**src/rtl/activation.sv**
```systemverilog
// Activation stage: per-lane rounding shift, ReLU and unsigned clamp of MAC sums,
// followed by a 2-entry valid/ready output buffer for full-rate streaming.
module activation #(
  parameter int unsigned NP = 4,
  parameter int unsigned NC = 4,
  parameter int unsigned WD = 4,
  parameter int unsigned SH = 0,
  localparam int unsigned WA = $clog2(NP) + 1 + WD
) (
  input  logic             iCLK,
  input  logic             iRST,
  input  logic             iValid_AS,
  output logic             oReady_AS,
  input  logic [NC*WA-1:0] iData_AS,
  output logic             oValid_BS,
  input  logic             iReady_BS,
  output logic [NC*WD-1:0] oData_BS
);

  typedef enum logic [1:0] {
    EMPTY = 2'd0,
    ONE   = 2'd1,
    FULL  = 2'd2
  } state_t;

  state_t           state, stateNext;
  logic [NC*WD-1:0] head, headNext;
  logic [NC*WD-1:0] tail, tailNext;
  logic [NC*WD-1:0] newEntry;
  logic             validQ, readyQ;
  logic             push, pop;

  // Per-lane shift/ReLU/clamp on the incoming sums
  for (genvar i = 0; i < NC; i++) begin : gLane
    localparam logic signed [WA:0] MAXV = (WA+1)'((1 << WD) - 1);
    logic signed [WA:0] x, r;
    logic [WD-1:0]      y;

    assign x = {iData_AS[i*WA + WA - 1], iData_AS[i*WA +: WA]};

    if (SH > 0) begin : gRnd
      localparam logic signed [WA:0] RND = (WA+1)'(1) << (SH - 1);
      assign r = (x + RND) >>> SH;
    end else begin : gNoRnd
      assign r = x;
    end

    always_comb begin
      y = r[WD-1:0];
      if (r < 0)          y = '0;
      else if (r > MAXV)  y = '1;
    end

    assign newEntry[i*WD +: WD] = y;
  end

  assign push = iValid_AS && readyQ;
  assign pop  = validQ && iReady_BS;

  // Buffer occupancy and entry movement
  always_comb begin
    stateNext = state;
    headNext  = head;
    tailNext  = tail;
    case (state)
      EMPTY: begin
        if (push) begin
          stateNext = ONE;
          headNext  = newEntry;
        end
      end
      ONE: begin
        if (push && pop) begin
          headNext = newEntry;
        end else if (push) begin
          tailNext  = newEntry;
          stateNext = FULL;
        end else if (pop) begin
          stateNext = EMPTY;
        end
      end
      FULL: begin
        if (pop) begin
          headNext  = tail;
          stateNext = ONE;
        end
      end
      default: stateNext = EMPTY;
    endcase
  end

  always_ff @(posedge iCLK or negedge iRST) begin
    if (!iRST) begin
      state  <= EMPTY;
      head   <= '0;
      tail   <= '0;
      validQ <= 1'b0;
      readyQ <= 1'b1;
    end else begin
      state  <= stateNext;
      head   <= headNext;
      tail   <= tailNext;
      validQ <= (stateNext != EMPTY);
      readyQ <= (stateNext != FULL);
    end
  end

  assign oValid_BS = validQ;
  assign oReady_AS = readyQ;
  assign oData_BS  = head;

endmodule

```
**config.mk**
```make
export PLATFORM = asap7
export DESIGN_NAME = activation
export DESIGN_NICKNAME = d
export VERILOG_FILES = /design/src/rtl/activation.sv
export SDC_FILE = /design/constraint.sdc
export NUM_CORES = 1
export LEC_CHECK = 0
export BUFFER_PORTS_ARGS = -buffer_cell BUFx4_ASAP7_75t_R
export CAP_MARGIN = 20
export CELL_PAD_IN_SITES_DETAIL_PLACEMENT = 2
export CELL_PAD_IN_SITES_GLOBAL_PLACEMENT = 2
export CORE_ASPECT_RATIO = 0.9
export CORE_UTILIZATION = 33
export CORNER = TC
export DETAILED_ROUTE_END_ITERATION = 8
export GPL_ROUTABILITY_DRIVEN = 0
export PLACE_DENSITY = 0.88
export SETUP_SLACK_MARGIN = 10.0
export SYNTH_ARGS = -nofsm -noshare
export SYNTH_HDL_FRONTEND = slang
export SYNTH_SLANG_ARGS = --single-unit
export TNS_END_PERCENT = 1
```
**constraint.sdc**
```tcl
# times in ps, capacitances in fF
create_clock -name iCLK -period 242 [get_ports iCLK]
set_input_delay 12.1 -clock iCLK [delete_from_list [all_inputs] [get_ports iCLK]]
set_output_delay 12.1 -clock iCLK [all_outputs]
set_load 0.5 [all_outputs]
```
-- Yosys cells after proc, flatten, opt, wreduce, memory -nomap -nowiden
Cells that the tools add are included.
- shift-type cells: 0
- muxes and demuxes: 18
- reduce and logical (&&, ||, !) cells: 8
- order comparisons: 8
- equal/unequal tests: 6
- bitwise gates (word level): 1
- divide/modulo/power cells: 0
- add/subtract/negate cells: 0
- multipliers: 0
- operators by type and width (operator ; count):
    $mux W16 ; 3
    $pmux W16 S3 ; 1
    $mux W4 ; 8
    $gt A7 B5 Y1 const B ; 4
    $lt A7 B1 Y1 const B ; 4
    $mux W2 ; 5
    $ne A2 B2 Y1 const B ; 4
    $pmux W2 S3 ; 1
    $reduce_and A4 Y1 ; 1
    $logic_and A1 B1 Y1 ; 3
    $reduce_and A3 Y1 ; 1
    $reduce_bool A3 Y1 ; 1
    $eq A2 B1 Y1 const B ; 1
    $eq A2 B2 Y1 const B ; 1
    $logic_not A2 Y1 ; 1
    $reduce_bool A2 Y1 ; 1
    $not A1 Y1 ; 1
- RAM bits: 0
- memory bits (read-only): 0
- memories: 0
- input bits: 32
- latch bits: 0
- bits in registers: 36
- word-level logic and storage cells: 46

-- Longest topological paths before layout
Gate-level depths: netlist (run 1).
- word-level depth: 6
- gate-level depth with buffers: 6

-- Least setup slack after synthesis (run 1)
Ideal clock, no wire load.
- path type: register to register
- from: register state[1]
- to: register tail[10]
- required time: 215.2 ps
- arrival: 220.7 ps
- slack: -5.5 ps
- setup time: 26.8 ps
- cell stages (with the launch flop): 7
- path buffers: 2
- cells stage by stage: DFFASRHQNx1 > INVx3 > OR3x1 > BUFx3 > BUFx4f > OR4x1 > OAI21x1
- word-level cells in the longest chain between the ends: 2
- RTL lines (what ; RTL line ; text):
    from (decl) ; 26 ; state_t state, stateNext;
    from (signal assigned) ; 100 ; state <= stateNext;
    $eq A2 B1 Y1 ; 65 ; case (state)
    $reduce_and A3 Y1 (no line) ; n/a ;
    to (signal assigned) ; 102 ; tail <= tailNext;
    to (decl) ; 28 ; logic [NC*WD-1:0] tail, tailNext;
No other way between the ends.
A chain may end at the register's enable or synchronous reset.

-- Worst setup path after layout (run 1)
- from: register state[1]
- to: register validQ, in the netlist oValid_BS
- word-level cells in the longest chain between the ends: 5
- elaborated cells between the ends (all ways): 10
- RTL lines (what ; RTL line ; text):
    $mux W2 ; 78 ; end else if (pop) begin
    $mux W2 ; 75 ; end else if (push) begin
    $mux W2 ; 73 ; if (push && pop) begin
    $pmux W2 S3 * ; 65 ;
    $reduce_bool A2 Y1 * ; 103 ; validQ <= (stateNext != EMPTY);
    to (signal assigned) ; 103 ;
    to (decl) ; 30 ; logic validQ, readyQ;
Mark *: on every way between the ends. The rest lies on a longest branch, timed or not.

==> results of run 1 <==
==> cell type report <==
cell class                 instances  share of cell area
sequential                        36               0.339
multi-input combinational        118               0.330
timing repair buffer              76               0.186
tap                               66              0.0478
inverter                          36              0.0416
tie                               36              0.0391
clock buffer                       8              0.0170
==> timing repair <==
item / CTS / global route
hold buffers: 10 / 1
resized for setup: 1 / 3
endpoints found under the setup margin: 17 / 26
pin swaps: 1 / 0
hold endpoints to repair: 53 / 1
setup buffers: 2 / 0
==> cell usage in the layout, fill, tap and decap left out, drive strengths merged <==
cell type,netlist,routed
INV,36,36
AO21,7,7
OA22,16,16
AND2,1,1
OR2,1,1
OAI21,32,32
AND5,1,1
BUF,12,84
OA21,1,1
AND4,2,2
NAND2,2,2
NOR2,1,1
OR3,17,17
TIEHI,1,36
AOI21,3,3
NOR3,1,1
DFFASRHQN,36,36
OR4,33,33
==> metrics by stage <==
stage,hold WS (ps),setup slack [ps],instance area (sq um)
final,3.38,4.16,40.3
after global routing,0.481,3.00,40.3
after CTS,0.714,7.83,40.2
after detailed placement,32.5,0.374,38.5
after global placement,32.6,5.73,38.5
after floorplan,-14.6,3.79,31.6
==> flip-flops by register name, indices dropped and copies added, names as in the netlist <==
register,count
state,2
oReady_AS,1
oValid_BS,1
oData_BS,16
tail,16
==> cells by family (layout without fill, tap and decap cells) <==
group / count (synthesis) / count (layout)
other: 1 / 36
buffers and inverters: 48 / 120
AOI/OAI and AO/OA: 59 / 59
and+or+nand+nor: 59 / 59
DFF: 36 / 36
==> layer usage <==
metal	GRT usage	up-vias
M3	0.146	129
M2	0.160	1326
M6	0	0
M4	0.0177	40
M1	-	900
M5	0.0209	0
M7	0	-
==> worst max path at each step <==
stage	to	depth (start not counted)
after floorplan	oData_BS[11]	6
after global placement	oData_BS[8]	4
after detailed placement	oData_BS[8]	4
after CTS	oValid_BS	6
after global routing	oValid_BS	6
final	oValid_BS	6
==> where the power goes <==
part           internal (mW)  total (mW)  switching (mW)
Clock                 0.0429       0.100          0.0575
Sequential             0.293       0.357          0.0642
Combinational          0.256       0.501           0.245
==> worst register-to-register path, stage delays in order, from the launching register on <==
cell	delay (ps)
DFFASRHQNx1	82
INVx3	17
OR3x1	21
BUFx6f	27
NOR2x2	17
BUFx6f	26
OR4x1	44
==> flow_summary_export.csv, run 1 <==
group,metric,value,unit
critical_path,cp-startpoint,"state[1]",
clocking,clkTransAtPathRegs,34,ps
clocking,insertion_delay,52,ps
critical_path,timing.rr.start,"state[1]",
sta,finalWorstPathRequiredPeriod,238,ps
finish,antenna_cells,0,
routing,m4_length,54,microns
synth,synth_top_area_frac,0.455,
clocking,h-tree-depth,2,
placed_design,dp_hpwl,565,microns
routing,drt_iter0_markers,55,
sta,fin_crit_sh,0.983,
synth,seq_area_frac_synth,0.455,
global_route,grt_usage,0.0709,
clocking,cts.sinks,36,
placed_design,io_buffers,49,
finish,nNetsFinal,341,
floorplan,die_area,133,sq um
synth,synth_area_per_cell,0.148,sq um
clocking,cts_tree,"done",
floorplan,initial_utilization,0.337,
routing,wl_m2,290,microns
synth,synthAdderAreaFrac,0,
clocking,cts_buffer_depth,2,
critical_path,critPathRequiredTime,289,ps
synth,synth_comb_area_leader,"compound AO/OA/AOI/OAI gates",
finish,multi_input_area,13.3,sq um
floorplan,die-width,12.0,microns
finish,ff_latch_area,13.6,sq um
sta,tns,0,ps
global_route,grt_max_degree,36,
routing,routed_wl,758,microns
power,power_per_cell_area,23800,nW/um^2
sta,hold_viol_final,0,
synth,yosysTopAreaCell,"DFFASRHQNx1",
hold_path,hold_start,"iData_AS[27]",
synth,yosysMostFrequentCell,"DFFASRHQNx1",
power,fin_total_pwr,959,uW
synth,synthSimpleGateAreaFrac,0.205,
routing,drt_pass1_iterations,3,
synth,synthTopCellsByArea,"DFFASRHQNx1, OAI21x1, OR4x1",
critical_path,crit_top_cell,"BUFx6f",
power,ir_drop,0.00662,V
sta,setup_viol,0,
critical_path,path_class,"reg -> reg",
routing,topRoutingLayerUsed,"M5",
finish,fill_cells,571,
finish,layout-drive-gt1-share,0.355,
finish,area_growth,34.5,%
synth,yosysWarnings,1,
synth,syn_inst,203,
critical_path,critPathMaxFanout,18,
synth,syn_area,30.0,sq um
routing,vias,2395,
finish,instances_no_fill,376,
floorplan,die_h,11.0,microns
clocking,cts_buffers,5,
critical_path,cp.arrival,285,ps
critical_path,r2r-end,"oValid_BS",
sta,relSlewSlack,0.492,
critical_path,worstPathCellList,"INVx3 > OR3x1 > BUFx6f > NOR2x2 > BUFx6f > OR4x1",
synth,synth_compound_area_frac,0.238,
global_route,grt_pass1_wl,1230,microns
sta,max_clock_freq,4.20,GHz
finish,final_core_util,0.453,
hold_path,hold_class,"in -> reg",
floorplan,pin_count,50,
clocking,cts-root-buf,"BUFx2",
routing,wl_m3,383,microns
routing,drc,0,
synth,ys_types,24,
routing,vias_per_cell,6.37,
sta,rsz0062_at_grt,"yes",
critical_path,r2r_slack,4,ps
routing,ant_nets,0,
floorplan,coreArea,89.0,sq um
critical_path,crit_buf_inv,3,
run,drv_cap,0,
synth,async_reset_ff_frac,1.00,
power,p_leak,28.1,nW
sta,worst_pin_slew,163,ps
critical_path,reg2regPathDepth,6,
critical_path,slowest_delay,82,ps
critical_path,slowest_stage,"DFFASRHQNx1",
critical_path,path_delay_family,"flip-flops",
outcome,outcome,"finished, final reports clean",
global_route,first_global_vias,2479,
synth,synthXorXnorAreaFrac,0,
routing,routedWlPerCell,2.02,microns
sta,fin_skew,4.66,ps
critical_path,end_kind,"register",
floorplan,rows,33,
hold_path,whs_endpoint,"tail[14]",
sta,final_max_slew_viol_count,0,
synth,ys_ff_latch,36,
synth,synth_ff_type,"DFFASRHQNx1",
hold_path,holdPathStages,4,
global_route,grt_overflow_total,0,
synth,yosys-top-cells-count,"DFFASRHQNx1, INVx1, OR4x1",
critical_path,startpoint_type,"register",
placed_design,placed_cells,355,
(Power assumes the default switching activity.)
==> run 2, diff against run 1 <==
==> constraint.sdc (replaced) <==
# times in ps, capacitances in fF
create_clock -name iCLK -period 242 [get_ports iCLK]
set_input_delay 24.2 -clock iCLK [delete_from_list [all_inputs] [get_ports iCLK]]
set_output_delay 24.2 -clock iCLK [all_outputs]
set_load 0.5 [all_outputs]
==> run 2 against run 1 <==
Worst setup slack improved by 1.6 ps; clock-buffer cell count did not move; final area fell by 0.76%; non-clock buffer count fell by 4; cell count fell by 1.1%; critical path type unchanged; largest cell class unchanged.
==> flow_summary_export.csv, run 2 (same netlist as run 1, synthesis figures left out) <==
group,metric,value,unit
routing,wl_m2,296,microns
global_route,grt_overflow_total,0,
critical_path,startpoint_type,"register",
routing,wl_m3,377,microns
clocking,cts_buffer_depth,2,
global_route,grt_usage,0.0704,
clocking,h-tree-depth,2,
routing,routed_wl,757,microns
power,fin_total_pwr,958,uW
finish,instances_no_fill,372,
routing,ant_nets,0,
routing,vias,2380,
placed_design,io_buffers,49,
finish,layout_commonest_cell,"BUFx4",
clocking,cts_tree,"done",
routing,drc,0,
routing,drt_pass1_iterations,4,
sta,final_max_slew_viol_count,0,
global_route,grt_pass1_wl,1220,microns
global_route,first_global_vias,2478,
placed_design,placed_area,38.5,sq um
finish,area_growth,33.4,%
finish,antenna_cells,0,
sta,tns,0,ps
clocking,insertion_delay,52,ps
finish,mostFrequentLayoutCells,"BUFx4, DFFASRHQNx1, TIEHIx1, INVx1, OR4x1",
global_route,grt_max_degree,22,
finish,final_cell_area,40.0,sq um
sta,fin_crit_sh,0.976,
routing,vias_per_cell,6.40,
critical_path,cp.arrival,284,ps
routing,m4_length,53,microns
clocking,cts_buffers,5,
floorplan,die_area,133,sq um
power,p_leak,27.7,nW
sta,setup_viol,0,
critical_path,end_kind,"register",
sta,whs,4.89,ps
sta,max_clock_freq,4.23,GHz
floorplan,pin_count,50,
finish,nNetsFinal,337,
critical_path,path_class,"reg -> reg",
floorplan,die_h,11.0,microns
routing,drt_iter0_markers,36,
power,power_per_cell_area,24000,nW/um^2
finish,ff_latch_area,13.6,sq um
floorplan,coreArea,89.0,sq um
floorplan,die-width,12.0,microns
run,drv_cap,0,
clocking,cts-root-buf,"BUFx2",
sta,hold_viol_final,0,
finish,fill_cells,569,
sta,fin_skew,4.90,ps
sta,worst_pin_slew,72.3,ps
sta,rsz0062_at_grt,"yes",
finish,layout-drive-gt1-share,0.343,
placed_design,dp_hpwl,565,microns
sta,finalWorstPathRequiredPeriod,236,ps
clocking,clkTransAtPathRegs,34,ps
hold_path,hold_class,"in -> async",
power,ir_drop,0.00664,V
critical_path,critPathMaxFanout,18,
placed_design,placed_cells,355,
sta,relSlewSlack,0.774,
floorplan,rows,33,
outcome,outcome,"finished, final reports clean",
routing,routedWlPerCell,2.03,microns
critical_path,critPathRequiredTime,290,ps
floorplan,initial_utilization,0.337,
clocking,cts.sinks,36,
finish,multi_input_area,13.3,sq um
run 2: metal layers:
metal  up-vias  track usage  share of wire
M1         892            -              -
M2        1315        0.158           0.39
M3         133        0.145           0.50
M4          40       0.0174          0.070
M5           0       0.0209          0.040
M6           0            0              0
M7           -            0              0
run 2: final cells by class:
class / instances / area share
clock buffers: 8 / 0.0171
well taps: 66 / 0.0481
repair buffers: 72 / 0.180
tie cells: 36 / 0.0394
inverters: 36 / 0.0419
flip-flops and latches: 36 / 0.341
multi-input cells: 118 / 0.332
run 2: stage by stage:
step / worst slack [ps] / utilization
CTS: 7.83 / 0.449
detailed placement: 0.374 / 0.432
global placement: 5.73 / 0.432
finish: 5.74 / 0.449
floorplan: 3.79 / -
global route: 2.94 / 0.449
run 2: final timing paths:
path	start	to	slack, ps	depth (start not counted)
worst max-delay path	state[1]	oValid_BS	6	6
worst min-delay path	iRST	tail[12]	5	3
worst max register to register	state[1]	oValid_BS	6	6
worst min register to register	tail[3]	tail[3]	54	1
max in group asynchronous	iRST	oData_BS[8]	161	4
min in group iCLK	iReady_BS	oReady_AS	13	3
run 2: where the power goes:
part	total [mW]	switching, mW	leakage, nW	internal (mW)
Sequential	0.357	0.0641	6.11	0.293
Clock	0.101	0.0581	0.716	0.0429
Combinational	0.500	0.245	20.9	0.255
run 2: worst max-delay path: stages, from the launching register on:
cell	delay, ps
DFFASRHQNx1	82
INVx3	17
OR3x1	21
BUFx6f	27
NOR2x2	15
BUFx6f	26
OR4x1	41
run 2: what timing repair did:
item	CTS	global route
endpoints found under the hold margin	45	0
gates resized for setup	1	2
endpoints found under the setup margin	17	26
pin swaps	1	0
hold buffers	7	0
setup buffers	2	0
==> run 3, diff against run 2 <==
--- a/config.mk
+++ b/config.mk
@@ -5,6 +5,7 @@
 export SDC_FILE = /design/constraint.sdc
 export NUM_CORES = 1
 export LEC_CHECK = 0
+export ABC_AREA = 1
 export BUFFER_PORTS_ARGS = -buffer_cell BUFx4_ASAP7_75t_R
 export CAP_MARGIN = 20
 export CELL_PAD_IN_SITES_DETAIL_PLACEMENT = 2
==> run 3 against run 2 <==
Synthesized area grew 3.4%; first-iteration DRC count grew 17%; sequential share of layout area shrank 0.58 points; synthesized cell count grew 9.9%; largest cell class is now multi-input gates; die area grew 2.8%.
==> flow_summary_export.csv, run 3 <==
group,metric,value,unit
outcome,outcome,"finished, final reports clean",
run,drv_cap,0,
hold_path,hold_class,"in -> reg",
synth,yosysTopAreaCell,"DFFASRHQNx1",
sta,max_clock_freq,4.35,GHz
sta,finalWorstPathRequiredPeriod,230,ps
hold_path,holdPathStages,4,
sta,relSlewSlack,0.527,
global_route,grt_pass1_wl,1110,microns
power,power_per_cell_area,24000,nW/um^2
finish,antenna_cells,0,
synth,synth_ff_type,"DFFASRHQNx1",
critical_path,cp-startpoint,"state[0]",
hold_path,hold_start,"iData_AS[20]",
global_route,grt_overflow_total,0,
floorplan,die_area,137,sq um
finish,layout_commonest_cell,"OAI21x1",
placed_design,place_ws,-0.521,ps
synth,ys_types,18,
routing,m4_length,51,microns
routing,ant_nets,0,
floorplan,pin_count,50,
sta,setup_viol,0,
power,p_leak,27.3,nW
routing,vias_per_cell,5.74,
synth,yosysWarnings,1,
floorplan,initial_utilization,0.342,
clocking,cts_buffer_depth,2,
synth,syn_inst,223,
sta,tns,0,ps
finish,mostFrequentLayoutCells,"OAI21x1, BUFx4, INVx1, DFFASRHQNx1, TIEHIx1",
routing,routed_wl,668,microns
sta,setup_ws,12.0,ps
synth,synth_top_area_frac,0.441,
power,ir_drop,0.00484,V
sta,fin_crit_sh,0.950,
placed_design,io_buffers,49,
finish,nNetsFinal,350,
critical_path,critPathRequiredTime,275,ps
clocking,clkTransAtPathRegs,36,ps
sta,worst_pin_slew,151,ps
critical_path,slowest_delay,79,ps
critical_path,r2r-end,"oData_BS[1]",
global_route,grt_max_degree,32,
sta,fin_skew,5.11,ps
synth,yosysMostFrequentCell,"OAI21x1",
critical_path,slowest_stage,"DFFASRHQNx1",
critical_path,reg2regPathDepth,4,
clocking,cts_buffers,5,
floorplan,coreArea,90.5,sq um
floorplan,die-width,12.2,microns
placed_design,dp_hpwl,509,microns
routing,drt_pass1_iterations,2,
sta,rsz0062_at_grt,"yes",
critical_path,path_class,"reg -> reg",
critical_path,end_kind,"register",
routing,vias,2204,
routing,wl_m3,333,microns
power,fin_total_pwr,978,uW
hold_path,whs_endpoint,"oData_BS[9]",
clocking,cts.sinks,36,
routing,wl_m2,262,microns
clocking,h-tree-depth,2,
floorplan,die_h,11.2,microns
synth,async_reset_ff_frac,1.00,
clocking,cts_tree,"done",
routing,drt_iter0_markers,42,
synth,ys_ff_latch,36,
global_route,first_global_vias,2258,
clocking,insertion_delay,53,ps
floorplan,rows,33,
finish,area_growth,31.3,%
synth,synth_area_per_cell,0.139,sq um
routing,routedWlPerCell,1.74,microns
synth,yosys-top-cells-count,"OAI21x1, INVx1, DFFASRHQNx1",
synth,seq_area_frac_synth,0.441,
finish,final_core_util,0.450,
sta,hold_viol_final,0,
synth,syn_area,31.0,sq um
critical_path,cp.arrival,263,ps
global_route,grt_usage,0.0635,
synth,synthTopCellsByArea,"DFFASRHQNx1, OAI21x1, AOI21x1",
routing,drc,0,
finish,layout-drive-gt1-share,0.239,
critical_path,timing.rr.start,"state[0]",
critical_path,critPathMaxFanout,16,
critical_path,startpoint_type,"register",
critical_path,r2r_slack,12,ps
clocking,cts-root-buf,"BUFx2",
critical_path,worstPathCellList,"NOR2x1 > AOI21x1 > NAND2x2 > OAI21x1",
sta,final_max_slew_viol_count,0,
[run 3: cell count changes in the layout (fill, tap and decap cells not counted), moves of 7 or more]
cell,change
INVx1,+7
NOR2x1,+23
OR4x1,-33
OAI21x1,+18
BUFx3,-7
NAND2x1,+19
OR3x1,-17
AO21x1,-7
AOI21x1,+31
OA22x2,-16
[run 3: what timing repair did]
action	4_1_cts	5_1_grt
hold endpoints to repair	36	0
resized for setup	0	2
setup buffers	1	1
hold buffers	4	0
pin swaps	0	0
setup endpoints to repair	28	27
gates cloned	0	1
[run 3: kinds of logic (layout without fill, tap and decap cells)]
logic type,Yosys count,after routing,share of synthesized area
buffers and inverters,53,113,0.0970
AOI/OAI and AO/OA,85,85,0.321
DFF,36,36,0.441
other,1,36,0.00141
and+or+nand+nor,48,48,0.140
[run 3: how the worst max path moves through the flow]
stage / cells past startpoint / slack [ps] / to
final: 4 / 12 / oData_BS[1]
after global routing: 4 / 5 / oData_BS[0]
after CTS: 6 / 11 / tail[9]
after floorplan: 6 / 7 / tail[10]
after detailed placement: 4 / -0.5 / oData_BS[10]
after global placement: 4 / 8 / oData_BS[10]
[run 3: report_power, final]
part / internal [mW] / switching [mW]
Sequential: 0.293 / 0.0559
Clock: 0.0404 / 0.0608
Combinational: 0.212 / 0.315
[run 3: worst max-delay path: cells and delay by family (launching register included)]
kind | cells | cell delay (ps)
AOI/OAI and AO/OA | 2 | 53
DFF | 1 | 79
and+or+nand+nor | 2 | 64
[run 3: area by class of cell]
cell class              instances  area (sq um)
fillers                       591          49.8
multi-input cells             133          14.3
flip-flops and latches         36          13.6
repair buffers                 63          6.56
inverters                      43          1.97
well taps                      66          1.92
tie cells                      36          1.57
clock buffers                   6         0.569
clock inverters                 1        0.0875
[run 3: routing by layer]
layer / GRT usage / share of wire / up-vias
M3: 0.133 / 0.50 / 88
M4: 0.0242 / 0.076 / 25
M2: 0.133 / 0.39 / 1237
M6: 0 / 0 / 0
M7: 0 / 0 / -
M5: 0.0187 / 0.030 / 0
M1: - / - / 854
[run 3: stage by stage]
step,cell area (sq um),hold slack [ps],instances
2_1_floorplan,32.5,-2.47,258
3_3_place_gp,39.2,44.0,370
3_5_place_dp,39.2,45.6,370
4_1_cts,40.3,5.81,382
5_1_grt,40.7,4.52,384
6_report,40.7,6.27,384
